===== src/rtl/orb_frame_feeder.sv =====
// Multi-channel frame-ROM reader: shared address, RD_LAT-compensated capture, FIFO-buffered ready/valid pixel stream.
// First pixel appears RD_LAT+1 cycles after the first read; reads pause whenever FIFO plus in-flight data would exceed FIFO_DEPTH.

// Generic synchronous FIFO, 0-cycle read (data at head); caller must not push when full or pop when empty.
module orb_fifo #(
    parameter int W     = 8,
    parameter int DEPTH = 8,
    parameter int PW    = $clog2(DEPTH) + 1
) (
    input  logic          clk,
    input  logic          rst_n,
    input  logic          wr_en,
    input  logic [W-1:0]  wr_data,
    input  logic          rd_en,
    output logic [W-1:0]  rd_data,
    output logic          empty,
    output logic [PW-1:0] count
);
    logic [W-1:0]  mem [DEPTH];
    logic [PW-1:0] wptr;
    logic [PW-1:0] rptr;

    always_ff @(posedge clk or negedge rst_n) begin
        if (!rst_n) begin
            wptr <= '0;
            rptr <= '0;
        end else begin
            if (wr_en) wptr <= wptr + PW'(1);
            if (rd_en) rptr <= rptr + PW'(1);
        end
    end

    always_ff @(posedge clk) begin
        if (wr_en) mem[wptr[PW-2:0]] <= wr_data;
    end

    assign rd_data = mem[rptr[PW-2:0]];
    assign count   = wptr - rptr;
    assign empty   = (count == '0);
endmodule

module orb_frame_feeder #(
    parameter int IMG_W      = 640,
    parameter int IMG_H      = 480,
    parameter int NCH        = 2,
    parameter int DW         = 8,
    parameter int AW         = 19,
    parameter int RD_LAT     = 1,
    parameter int FIFO_DEPTH = 8,
    localparam int XW        = $clog2(IMG_W),
    localparam int YW        = $clog2(IMG_H),
    localparam int CW        = $clog2(FIFO_DEPTH) + 1
) (
    input  logic              clk,
    input  logic              rst_n,
    input  logic              start,
    input  logic              stop,
    input  logic              mode_cont,
    output logic              mem_en,
    output logic [AW-1:0]     mem_addr,
    input  logic [NCH*DW-1:0] mem_data,
    output logic              pix_valid,
    input  logic              pix_ready,
    output logic [NCH*DW-1:0] pix_data,
    output logic [XW-1:0]     pix_x,
    output logic [YW-1:0]     pix_y,
    output logic              pix_sof,
    output logic              pix_eol,
    output logic              pix_eof,
    output logic              busy,
    output logic              done,
    output logic [15:0]       frame_cnt
);
    typedef enum logic [1:0] {IDLE, RUN, DRAIN} state_t;

    localparam logic [AW-1:0] LAST_ADDR = AW'(IMG_W * IMG_H - 1);
    localparam logic [XW-1:0] X_LAST    = XW'(IMG_W - 1);
    localparam logic [YW-1:0] Y_LAST    = YW'(IMG_H - 1);

    if ((IMG_W * IMG_H) > (1 << AW)) begin : g_chk_aw
        $error("orb_frame_feeder: IMG_W*IMG_H does not fit in AW address bits");
    end
    if (RD_LAT < 1 || RD_LAT > 4) begin : g_chk_lat
        $error("orb_frame_feeder: RD_LAT must be 1..4");
    end
    if ((FIFO_DEPTH & (FIFO_DEPTH - 1)) != 0 || FIFO_DEPTH < RD_LAT + 2) begin : g_chk_depth
        $error("orb_frame_feeder: FIFO_DEPTH must be a power of two >= RD_LAT+2");
    end

    state_t            state;
    logic              cont_mode;
    logic              stop_req;
    logic [RD_LAT-1:0] pipe_vld;
    logic [CW-1:0]     fifo_count;
    logic [CW-1:0]     inflight_count;
    logic              fifo_empty;
    logic [NCH*DW-1:0] fifo_rd_data;
    logic              issue;
    logic              xfer;
    logic              last_xfer;
    logic [XW-1:0]     x;
    logic [YW-1:0]     y;

    always_comb begin
        inflight_count = '0;
        for (int i = 0; i < RD_LAT; i++) inflight_count = inflight_count + CW'(pipe_vld[i]);
    end

    // Reserve a FIFO slot for every read still in flight so the tail write can never overflow.
    assign issue  = (state == RUN) &&
                    (({1'b0, fifo_count} + {1'b0, inflight_count}) < (CW + 1)'(FIFO_DEPTH));
    assign mem_en = issue;

    assign pix_valid = !fifo_empty;
    assign xfer      = pix_valid && pix_ready;
    // Only the final pixel of a draining frame leaves both the pipe and the FIFO empty.
    assign last_xfer = (state == DRAIN) && xfer && (inflight_count == '0) && (fifo_count == CW'(1));

    orb_fifo #(.W(NCH * DW), .DEPTH(FIFO_DEPTH)) u_fifo (
        .clk     (clk),
        .rst_n   (rst_n),
        .wr_en   (pipe_vld[RD_LAT-1]),
        .wr_data (mem_data),
        .rd_en   (xfer),
        .rd_data (fifo_rd_data),
        .empty   (fifo_empty),
        .count   (fifo_count)
    );

    always_ff @(posedge clk or negedge rst_n) begin
        if (!rst_n) begin
            state     <= IDLE;
            cont_mode <= 1'b0;
            stop_req  <= 1'b0;
            mem_addr  <= '0;
            done      <= 1'b0;
            pipe_vld  <= '0;
        end else begin
            done        <= last_xfer;
            pipe_vld[0] <= issue;
            for (int i = 1; i < RD_LAT; i++) pipe_vld[i] <= pipe_vld[i-1];
            case (state)
                IDLE: begin
                    if (start) begin
                        state     <= RUN;
                        cont_mode <= mode_cont;
                        stop_req  <= 1'b0;
                        mem_addr  <= '0;
                    end
                end
                RUN: begin
                    if (stop) stop_req <= 1'b1;
                    if (issue) begin
                        if (mem_addr == LAST_ADDR) begin
                            mem_addr <= '0;
                            if (!cont_mode || stop_req || stop) state <= DRAIN;
                        end else begin
                            mem_addr <= mem_addr + AW'(1);
                        end
                    end
                end
                DRAIN: begin
                    if (inflight_count == '0 && fifo_empty) state <= IDLE;
                end
                default: state <= IDLE;
            endcase
        end
    end

    always_ff @(posedge clk or negedge rst_n) begin
        if (!rst_n) begin
            x         <= '0;
            y         <= '0;
            frame_cnt <= '0;
        end else if (xfer) begin
            if (x == X_LAST) begin
                x <= '0;
                y <= (y == Y_LAST) ? '0 : y + YW'(1);
            end else begin
                x <= x + XW'(1);
            end
            if (pix_eof) frame_cnt <= frame_cnt + 16'd1;
        end
    end

    assign busy     = (state != IDLE);
    assign pix_data = pix_valid ? fifo_rd_data : '0;
    assign pix_x    = x;
    assign pix_y    = y;
    assign pix_sof  = pix_valid && (x == '0) && (y == '0);
    assign pix_eol  = pix_valid && (x == X_LAST);
    assign pix_eof  = pix_valid && (x == X_LAST) && (y == Y_LAST);
endmodule


===== config.mk =====
export PLATFORM = asap7
export DESIGN_NAME = orb_frame_feeder
export DESIGN_NICKNAME = d
export VERILOG_FILES = /design/src/rtl/orb_frame_feeder.sv
export SDC_FILE = /design/constraint.sdc
export NUM_CORES = 1
export LEC_CHECK = 0
export ABC_AREA = 1
export BUFFER_PORTS_ARGS = -buffer_cell BUFx4_ASAP7_75t_R
export CAP_MARGIN = 30
export CORE_ASPECT_RATIO = 0.5
export CORE_UTILIZATION = 55
export CORNER = TC
export CTS_CLUSTER_SIZE = 12
export DETAILED_ROUTE_END_ITERATION = 7
export GPL_TIMING_DRIVEN = 0
export PLACE_DENSITY_LB_ADDON = 0.3
export SLEW_MARGIN = 20
export SYNTH_ARGS = -nofsm -noshare
export SYNTH_HDL_FRONTEND = slang
export SYNTH_HIERARCHICAL = 1
export SYNTH_MINIMUM_KEEP_SIZE = 0
export SYNTH_SLANG_ARGS = --single-unit

===== constraint.sdc =====
# times in ps, capacitances in fF
create_clock -name clk -period 500 [get_ports clk]
set_clock_uncertainty 15 [all_clocks]
set_input_delay 150 -clock clk [delete_from_list [all_inputs] [get_ports clk]]
set_output_delay 150 -clock clk [all_outputs]
set_load 5 [all_outputs]

==> Word-level counts from Yosys, hierarchy flattened <==
Memories as Yosys holds them, arrays and structs flattened.
Cells that the tools add are included.
{ "totals": {"out_inout_bits": 77, "ram_bits": 128, "reg_bits": 68, "n_memories": 1, "word_cells": 78, "in_bits": 22} }
{ "op_classes": {"addsub": 8, "eq_ne": 12, "mux": 18, "reduce_logical": 27, "n_lt_le_gt_ge": 1} }
{ "mem_list": {"columns": ["name", "words", "word_bits", "read_ports", "rd_ports_with_merged_regs", "write_ports", "line_no", "text"], "rows": [
  ["u_fifo.mem", 8, 16, 1, 0, 1, "19", "logic [W-1:0] mem [DEPTH];"]
]} }
{ "ops": {"columns": ["op", "n"], "rows": [
  ["two-way mux 19 bit", 3],
  ["one-hot mux 19 bit (2 select lines)", 1],
  ["adder 19 x 1 -> 19 bit (second input constant)", 1],
  ["== test 19 bit (second input constant)", 1],
  ["adder 16 x 1 -> 16 bit (second input constant)", 1],
  ["two-way mux 16 bit", 1],
  ["adder 10 x 1 -> 10 bit (second input constant)", 1],
  ["== test 10 bit (second input constant)", 1],
  ["logical AND 1 bit", 10],
  ["logical NOT 10 bit", 1],
  ["two-way mux 10 bit", 1],
  ["two-way mux 2 bit", 5],
  ["adder 9 x 1 -> 9 bit (second input constant)", 1],
  ["== test 9 bit (second input constant)", 1],
  ["logical NOT 9 bit", 1],
  ["two-way mux 9 bit", 1],
  ["adder 4 x 1 -> 4 bit (second input constant)", 2],
  ["logical NOT 4 bit", 2],
  ["inequality test 2 x 1 -> 1 bit (second input constant)", 3],
  ["inequality test 2 bit (second input constant)", 3],
  ["one-hot mux 2 bit (3 select lines)", 1],
  ["AND reduction 2 bit", 3],
  ["AND reduction 3 bit", 2],
  ["adder 4 x 1 -> 5 bit", 1],
  ["12 further kinds", 18]
]} }

==> Logic depth before layout (Yosys ltp) <==
Gate-level depths: netlist of the first run.
{ "logic_depth": {"word_depth": 7, "mapped_depth": 15, "depth_no_buf": 14} }

==> Hierarchy <==
The synthesis of the first run kept the hierarchy.
{ "by_module_without_submodules": {"columns": ["module", "cells_per_inst", "area_per_inst_um2", "seq_area_each_um2", "instances"], "rows": [
  ["orb_fifo", 695, 95.601, 40.357, 1],
  ["orb_frame_feeder", 441, 57.635, 22.745, 1]
]} }

==> Worst setup path before layout of the first run <==
OpenSTA, ideal clock, no wires.
{ "synth_path": {"kind": "register to output", "start": "reg u_fifo.rptr[1]", "end": "out pix_eof", "setup_slack_ps": -30.2, "arrival_time_ps": 365.2, "n_path_buf": 1, "path_stages_with_launch": 12, "required_time_ps": 335.0, "path_cell_list": "DFFASRHQNx1 -> INVx2 -> BUFx2 -> NAND2x1 -> NAND2x1 -> AOI21x1 -> NAND2x1 -> AOI21x1 -> INVx1 -> AND4x1 -> AND4x1 -> AND2x2"} }
{ "synth_between": {"elab_chain_len": 5} }
{ "synth_lines": {"columns": ["item", "line_no", "text"], "rows": [
  ["start: declaration", "21", "logic [PW-1:0] rptr;"],
  ["start signal: assignment", "29", "if (rd_en) rptr <= rptr + PW'(1);"],
  ["subtractor 4 bit", "38", "assign count = wptr - rptr;"],
  ["logical NOT 4 bit", "39", "assign empty = (count == '0);"],
  ["net fifo_empty", "96", "logic fifo_empty;"],
  ["logical NOT 1 bit", "114", "assign pix_valid = !fifo_empty;"],
  ["logical AND 1 bit", null, null],
  ["net pix_eol", "68", "output logic pix_eol,"],
  ["logical AND 1 bit", "192", "assign pix_eof = pix_valid && (x == X_LAST) && (y == Y_LAST);"],
  ["end: declaration", "69", "output logic pix_eof,"]
]} }
The timed path passes the listed nets, and every way through them passes these cells.

==> Final worst setup path of the first run <==
{ "layout_path": {"start": "reg u_fifo.rptr[1]", "end": "out pix_eof"} }
{ "layout_between": {"elab_chain_len": 5} }
{ "layout_lines": {"columns": ["item", "line_no"], "rows": [
  ["subtractor 4 bit", "38"],
  ["logical NOT 4 bit", "39"],
  ["net fifo_empty", "96"],
  ["logical NOT 1 bit", "114"],
  ["logical AND 1 bit (2 in series)", "192"]
]} }
The timed path passes the listed nets, and every way through them passes these cells.

==> results.yml, run 1 <==
yosys:
  ys_ff_latch: 196
  syn_inst: 1136
  ys.flop_type: "DFFHQNx1"
  netlist_area_um2: 153.2
  synthAdderAreaFrac_pct: 0.1332
  yosysWarnings: 33
  post_synth_xor_area_fraction_pct: 2.826
  yosysSeqAreaShare_pct: 41.18
  synthArstFlopShare_pct: 34.69
  synth_comb_area_leader: "simple AND/OR/NAND/NOR gates"
  yosysTopAreaCell: "DFFHQNx1"
  avgSynthCellArea_um2: 0.1349
  yosys.area_share.simple_pct: 26.39
  synth_area_leaders: "DFFHQNx1 24%, DFFASRHQNx1 17%, NOR2x1 10%, NAND2x1 7.8%, OA21x2 6.3%"
  synth_top_area_share_pct: 24.36
  synth_cell_types: 45
  synth_compound_area_share_pct: 22.23
worst_setup_path:
  crit_top_cell: "BUFx3"
  crit_arrival_ps: 417
  slowest_delay_ps: 68
  cp-endpoint: "pix_eof"
  cp-start-kind: "flop"
  crit_required_ps: 335
  cp-startpoint: "u_fifo/rptr[1]$_DFFE_PN0P_"
  regToRegSetupSlack_ps: 63
  rr_endpoint: "frame_cnt[5]$_DFFE_PN0P_"
  cp_slowest_cell: "DFFASRHQNx1"
  path_class: "reg2out"
  worstPathCellList: "BUFx3 -> FAx1 -> XNOR2x2 -> NAND2x1 -> AOI21x1 -> INVx2 -> BUFx3 -> AND4x1 -> AND4x2 -> AND2x4 -> BUFx6f"
  worst-r2r-cell-count: 13
  reg2reg_from: "u_fifo/rptr[1]$_DFFE_PN0P_"
  cp_max_fo: 4
  crit_path_end_kind: "primary output"
sta:
  fmax_mhz: 1719
  worstMarginPinSlew_ps: 187.8
  hold_violations: 0
  whs_ps: 42.61
  rsz0062_at_grt: "true"
  report.final.slew_viol_count: 0
  setup-tns-final_ps: -1259
  finalSetupViolCount: 21
  slew_headroom_pct: 41.31
  setup_ws_ps: -81.61
  period_needed_ps: 581.6
  period_share_pct: 116.3
grt:
  grt_first_pass_wirelength_um: 4998
  grt_use_total_pct: 11.04
  grt_pass1_vias: 9943
  grt_remaining_overflow: 0
  grt_start_max_net_pins: 69
route:
  drt-initial-drc-count: 177
  post-route-drc-count: 0
  wire_per_inst_um: 2.191
  dr_total_vias: 10585
  vias_per_cell: 7.340
  wl_um: 3159
  antenna_left: 0
  firstDrtPassIters: 3
clocking:
  cts_tree: "done"
  clkLatencyLatePin_ps: 83
  clockBufferDepth: 2
  htreeDepth: 4
  cts_root_buf: "BUFx8"
  clkSlewWorstSetupHoldPaths_ps: 15
  clock_sinks: 196
  cts_hold_buf: 0
  cts_buffers: 17
die:
  coreArea_um2: 273.3
  row_count: 43
  io_pins: 99
  die_w_um: 25.61
  initial_core_util_pct: 56.06
  die_area_um2: 353.4
  die_h_um: 13.80
pwr:
  switching_share_pct: 37.92
  p_leak_nw: 166.0
  ir_worst_vdd_mv: 7.469
  power_density_nw_per_um2: 16640
  internal_power_mw: 1.899
  p_switching_mw: 1.160
  pwr-share-clk_pct: 17.5
  combPwrFrac_pct: 52.3
  power_frac_seq_pct: 30.2
job:
  cap_violations: 0
min_path:
  hold_path.class: "reg2reg"
layout:
  final_area_um2: 183.8
  area_delta_synth_final_pct: 19.92
  antenna_cells: 0
  nets: 1367
  drive_gt1_share_pct: 31.86
  finalNonFillerCells: 1442
placement:
  dpl_cell_area_um2: 169.0
  dp_hpwl_um: 2332
  portBuffers: 98
  dp.cells: 1386
  gp_congestion: 0.5753
run_status:
  status: "finished with violations"
  violations: "negative setup slack"
## cells in the mapped netlist, types with 2 or more instances
master,n
INVx1,86
NOR3x1,5
BUFx6f,12
OR3x1,6
BUFx12f,4
XNOR2x2,4
NAND2x1,137
DFFHQNx1,128
NAND3x1,14
AND2x2,31
BUFx4f,5
INVx3,2
AND3x1,19
OAI22x1,8
INVx2,8
AND3x4,2
AO32x1,2
NOR2x2,7
BUFx3,17
AO21x1,83
AOI21x1,58
DFFASRHQNx1,68
OAI21x1,50
NOR2x1,181
AO21x2,26
OR4x1,2
AND4x1,10
AND5x1,2
BUFx2,20
OA21x2,94
OR3x2,4
NAND2x2,5
TIEHIx1,2
XOR2x2,23
## metrics by stage
stage          setup WS [ps]  power (mW)  utilization [%]
5_1_grt               -96.88       3.149            67.23
6_report              -81.61       3.059            67.23
2_1_floorplan         -1.299       2.072                -
4_1_cts               -86.52       3.029            66.81
3_3_place_gp          -56.07       2.316            61.84
3_5_place_dp          -58.36       2.331            61.84
## cell families (layout without fill, tap and decap cells)
| group | Yosys count | count (layout) |
|---|---|---|
| DFF | 196 | 196 |
| AOI/OAI and AO/OA | 324 | 324 |
| and+or+nand+nor | 429 | 429 |
| other | 2 | 68 |
| adders and majority gates | 1 | 1 |
| xor gates and xnor gates | 27 | 27 |
| buffers and inverters | 157 | 311 |
## power groups by stage
stage                     combinational, mW  sequential, mW  clock (mW)
after floorplan                        1.15           0.922           0
after global placement                 1.38           0.934           0
after detailed placement               1.39           0.938           0
after CTS                              1.57           0.923       0.538
after global routing                   1.66           0.934       0.553
final                                  1.60           0.923       0.535
## sequential cells by signal, indices dropped and copies added (netlist names), 2 cells and up
register,cells
u_fifo/mem,128
u_fifo/wptr,4
u_fifo/rptr,4
state,2
frame_cnt,16
mem_addr,19
pix_x,10
pix_y,9
## critical path, delay by kind of cell, from the launching register on
family                   cells  cell delay (ps)
AND/OR/NAND/NOR              4              101
buffers and inverters        4               82
AO/OA/AOI/OAI                1               14
XOR/XNOR                     1               44
flip-flops                   1               68
adder cells (fa/ha/maj)      1               28
## cell type report
| class | instances | area, µm² |
|---|---|---|
| inverter | 99 | 4.739 |
| tap | 86 | 2.508 |
| fill | 1377 | 89.58 |
| buffer | 58 | 6.794 |
| multi-input combinational | 781 | 80.39 |
| sequential | 196 | 63.10 |
| timing repair buffer | 123 | 13.95 |
| tie | 68 | 2.974 |
| clock buffer | 22 | 7.261 |
| clock inverter | 9 | 2.041 |
## worst min path at each step
stage                              start                   endpoint  slack [ps]  cells past startpoint
4_1_cts         frame_cnt[9]$_DFFE_PN0P_   frame_cnt[9]$_DFFE_PN0P_          43                      1
2_1_floorplan   frame_cnt[9]$_DFFE_PN0P_   frame_cnt[9]$_DFFE_PN0P_          41                      1
3_5_place_dp   frame_cnt[14]$_DFFE_PN0P_  frame_cnt[14]$_DFFE_PN0P_          44                      1
5_1_grt         frame_cnt[9]$_DFFE_PN0P_   frame_cnt[9]$_DFFE_PN0P_          44                      1
6_report        frame_cnt[9]$_DFFE_PN0P_   frame_cnt[9]$_DFFE_PN0P_          43                      1
3_3_place_gp    frame_cnt[9]$_DFFE_PN0P_   frame_cnt[9]$_DFFE_PN0P_          43                      1
## repair_timing
item,4_1_cts,5_1_grt
setup buffers,15,10
gates resized for setup,77,12
setup endpoints to repair,21,21
pin swaps,8,3
cloned,1,0
## per-layer routing
metal / global-route usage [%] / vias up / routed length, µm
M1: - / 4027 / -
M2: 25.67 / 5870 / 1213
M3: 22.61 / 593 / 1585
M4: 2.302 / 95 / 248
M5: 3.343 / 0 / 111
M6: 0 / 0 / 0
M7: 0 / - / 0
## layout by cell type (no fill, tap or decap), types with 5 or more instances in the layout
cell / n
AOI21x1: 58
OR3x1: 6
NOR3x1: 5
AND2x4: 18
BUFx4: 79
BUFx4f: 5
NAND2x2: 7
BUFx6f: 42
NAND3x1: 14
BUFx16f: 16
INVx2: 9
INVx1: 85
AND4x1: 9
DFFHQNx1: 128
AND2x2: 14
AO21x1: 83
NOR2x1: 180
BUFx2: 16
NAND2x1: 135
OA21x2: 94
OAI22x1: 8
AND3x1: 19
DFFASRHQNx1: 68
BUFx12f: 8
XOR2x2: 23
AO21x2: 26
BUFx3: 31
TIEHIx1: 68
OAI21x1: 50
NOR2x2: 8
(Power assumes the default switching activity.)
==> run 2, diff against run 1 <==
--- a/config.mk
+++ b/config.mk
@@ -5,11 +5,10 @@
 export SDC_FILE = /design/constraint.sdc
 export NUM_CORES = 1
 export LEC_CHECK = 0
-export ABC_AREA = 1
 export BUFFER_PORTS_ARGS = -buffer_cell BUFx4_ASAP7_75t_R
 export CAP_MARGIN = 30
 export CORE_ASPECT_RATIO = 0.5
-export CORE_UTILIZATION = 55
+export CORE_UTILIZATION = 54
 export CORNER = TC
 export CTS_CLUSTER_SIZE = 12
 export DETAILED_ROUTE_END_ITERATION = 7
==> run 2 against run 1 <==
The flow still finishes with violations (negative setup slack); sequential share of layout area is 2.0 points higher; clock power is 5.4% lower; die area is 3.4% lower; synthesized area is 5.5% lower; synthesized cell count is 5.5% lower; register-to-register slack worse by 50 ps; worst hold slack better by 7.1 ps; cell area is 5.6% lower; non-clock buffer count is 2 higher; critical path type unchanged.
==> results.yml, run 2 <==
min_path:
  hold_path.class: "reg2reg"
yosys:
  syn_inst: 1073
  avgSynthCellArea_um2: 0.1349
  synth_area_leaders: "DFFHQNx1 26%, DFFASRHQNx1 18%, NAND2x1 8.3%, OA21x2 7.5%, AO21x1 4.5%"
  synth_cell_types: 42
  ys.flop_type: "DFFHQNx1"
  synth_top_area_share_pct: 25.79
  yosysSeqAreaShare_pct: 43.60
  synth_most_common_cell: "NAND2x1"
  netlist_area_um2: 144.7
  yosysWarnings: 33
  synthArstFlopShare_pct: 34.69
  yosysTopAreaCell: "DFFHQNx1"
  synth_common_cells: "138 x NAND2x1, 128 x DFFHQNx1, 123 x INVx1, 106 x OA21x2, 74 x AO21x1"
  ys_ff_latch: 196
route:
  dr_total_vias: 10348
  vias_per_cell: 7.531
  firstDrtPassIters: 4
  antenna_left: 0
  drt-initial-drc-count: 161
  wire_per_inst_um: 2.229
  wl_um: 3062
  post-route-drc-count: 0
sta:
  period_share_pct: 123.1
  whs_ps: 49.66
  worstMarginPinSlew_ps: 179.7
  period_needed_ps: 615.7
  slew_headroom_pct: 43.84
  setup_ws_ps: -115.7
  rsz0062_at_grt: "true"
  fmax_mhz: 1624
  finalSetupViolCount: 21
  hold_violations: 0
  report.final.slew_viol_count: 0
worst_setup_path:
  crit_required_ps: 335
  cp-start-kind: "flop"
  path_class: "reg2out"
  crit_arrival_ps: 451
  crit_path_end_kind: "primary output"
  cp_max_fo: 6
pwr:
  p_leak_nw: 147.8
  power_density_nw_per_um2: 18270
  ir_worst_vdd_mv: 7.016
placement:
  dp_hpwl_um: 2245
  dp.cells: 1321
  gp_congestion: 0.5661
  dpl_cell_area_um2: 160.9
  portBuffers: 98
clocking:
  clock_sinks: 196
  clkSlewWorstSetupHoldPaths_ps: 15
  htreeDepth: 4
  cts_buffers: 17
  cts_root_buf: "BUFx8"
  clkLatencyLatePin_ps: 82
  cts_tree: "done"
  clockBufferDepth: 2
run_status:
  violations: "negative setup slack"
  status: "finished with violations"
die:
  row_count: 42
  die_h_um: 13.58
  die_area_um2: 341.5
  die_w_um: 25.15
  coreArea_um2: 262.1
  initial_core_util_pct: 55.22
  io_pins: 99
grt:
  grt_remaining_overflow: 0
  grt_start_max_net_pins: 69
  grt_pass1_vias: 9599
  grt_use_total_pct: 11.05
  grt_first_pass_wirelength_um: 4798
job:
  cap_violations: 0
layout:
  final_common_cell: "NAND2x1"
  nets: 1300
  final_area_um2: 173.5
  final_cell_mix: "137 x NAND2x1, 128 x DFFHQNx1, 119 x INVx1, 106 x OA21x2, 77 x BUFx4"
  fillers: 1335
  finalNonFillerCells: 1374
  drive_gt1_share_pct: 37.75
  antenna_cells: 0
  largest_reg_flops: 128
  area_delta_synth_final_pct: 19.89
-- run 2: cell count changes after synthesis, moves of 19 or more --
cell	change
INVx1	+37
AOI21x1	-54
OR2x2	+26
OR3x1	+44
OAI21x1	-20
OR4x1	+26
XNOR2x2	+23
XOR2x2	-19
OA211x2	+53
NOR2x1	-126
AO21x2	-26
-- run 2: worst paths after layout --
kind | from | end | slack [ps] | depth (start not counted)
setup / recovery | u_fifo/rptr[0]$_DFFE_PN0P_ | pix_data[6] | -116 | 13
hold / removal | u_fifo/mem[6][7]$_DFFE_PP_ | u_fifo/mem[6][7]$_DFFE_PP_ | 50 | 2
setup reg to reg | u_fifo/wptr[1]$_DFFE_PN0P_ | frame_cnt[4]$_DFFE_PN0P_ | 12 | 12
hold reg to reg | u_fifo/mem[6][7]$_DFFE_PP_ | u_fifo/mem[6][7]$_DFFE_PP_ | 50 | 2
max in group asynchronous | rst_n | mem_addr[12]$_DFFE_PN0P_ | 329 | 1
min in group asynchronous | rst_n | frame_cnt[15]$_DFFE_PN0P_ | 80 | 1
-- run 2: power breakdown --
group | internal (mW) | switching, mW
sequential | 0.774 | 0.155
clock | 0.306 | 0.200
combinational | 0.932 | 0.804
-- run 2: final cells by class --
type                    count  area, µm²  area share [%]
multi-input cells         683      70.28           40.50
clock buffers              24      6.955           4.008
flip-flops and latches    196      63.10           36.37
plain buffers              64      7.071           4.075
tie cells                  68      2.974           1.714
clock inverters             8      1.706          0.9831
well taps                  84      2.449           1.412
repair buffers            119      13.17           7.588
inverters                 128      5.817           3.353
-- run 2: stage by stage --
step | utilization (%) | total power, mW | setup slack (ps) | setup TNS [ps]
floorplan | - | 2.214 | -24.03 | -267.0
finish | 66.20 | 3.171 | -115.7 | -2320
CTS | 65.82 | 3.135 | -114.0 | -2291
global route | 66.20 | 3.261 | -127.9 | -2586
detailed placement | 61.40 | 2.509 | -88.62 | -1528
global placement | 61.40 | 2.489 | -83.73 | -1436
-- run 2: repair_timing --
action / 4_1_cts / 5_1_grt
setup buffers: 13 / 8
pin swaps: 12 / 13
gates cloned: 1 / 0
setup endpoints to repair: 21 / 23
hold buffers: 0 / 0
gates resized for setup: 61 / 9
-- run 2: cells by family after synthesis --
kind of cell | synth area share, %
buffers and inverters | 8.542
adders and majority gates | 0.1410
xor gates and xnor gates | 4.160
DFF | 43.60
AOI/OAI and AO/OA | 20.32
and+or+nand+nor | 23.18
other | 0.06044
-- run 2: worst max-delay path, cell delays in order, from the launching register on --
cell and delay (ps):
DFFASRHQNx1 60, BUFx6f 24, INVx5 8, BUFx12f 15, NAND2x2 8, FAx1 30
XNOR2x1 29, XNOR2x2 38, OR3x1 31, AOI21x1 27, INVx3 25, BUFx6f 27
AND2x4 21, BUFx6f 18
-- run 2: routing by layer --
metal	track usage, %	routed length (µm)
M2	25.45	1198
M3	22.96	1506
M4	2.401	271
M5	2.997	86
M6	0	0
M7	0	0
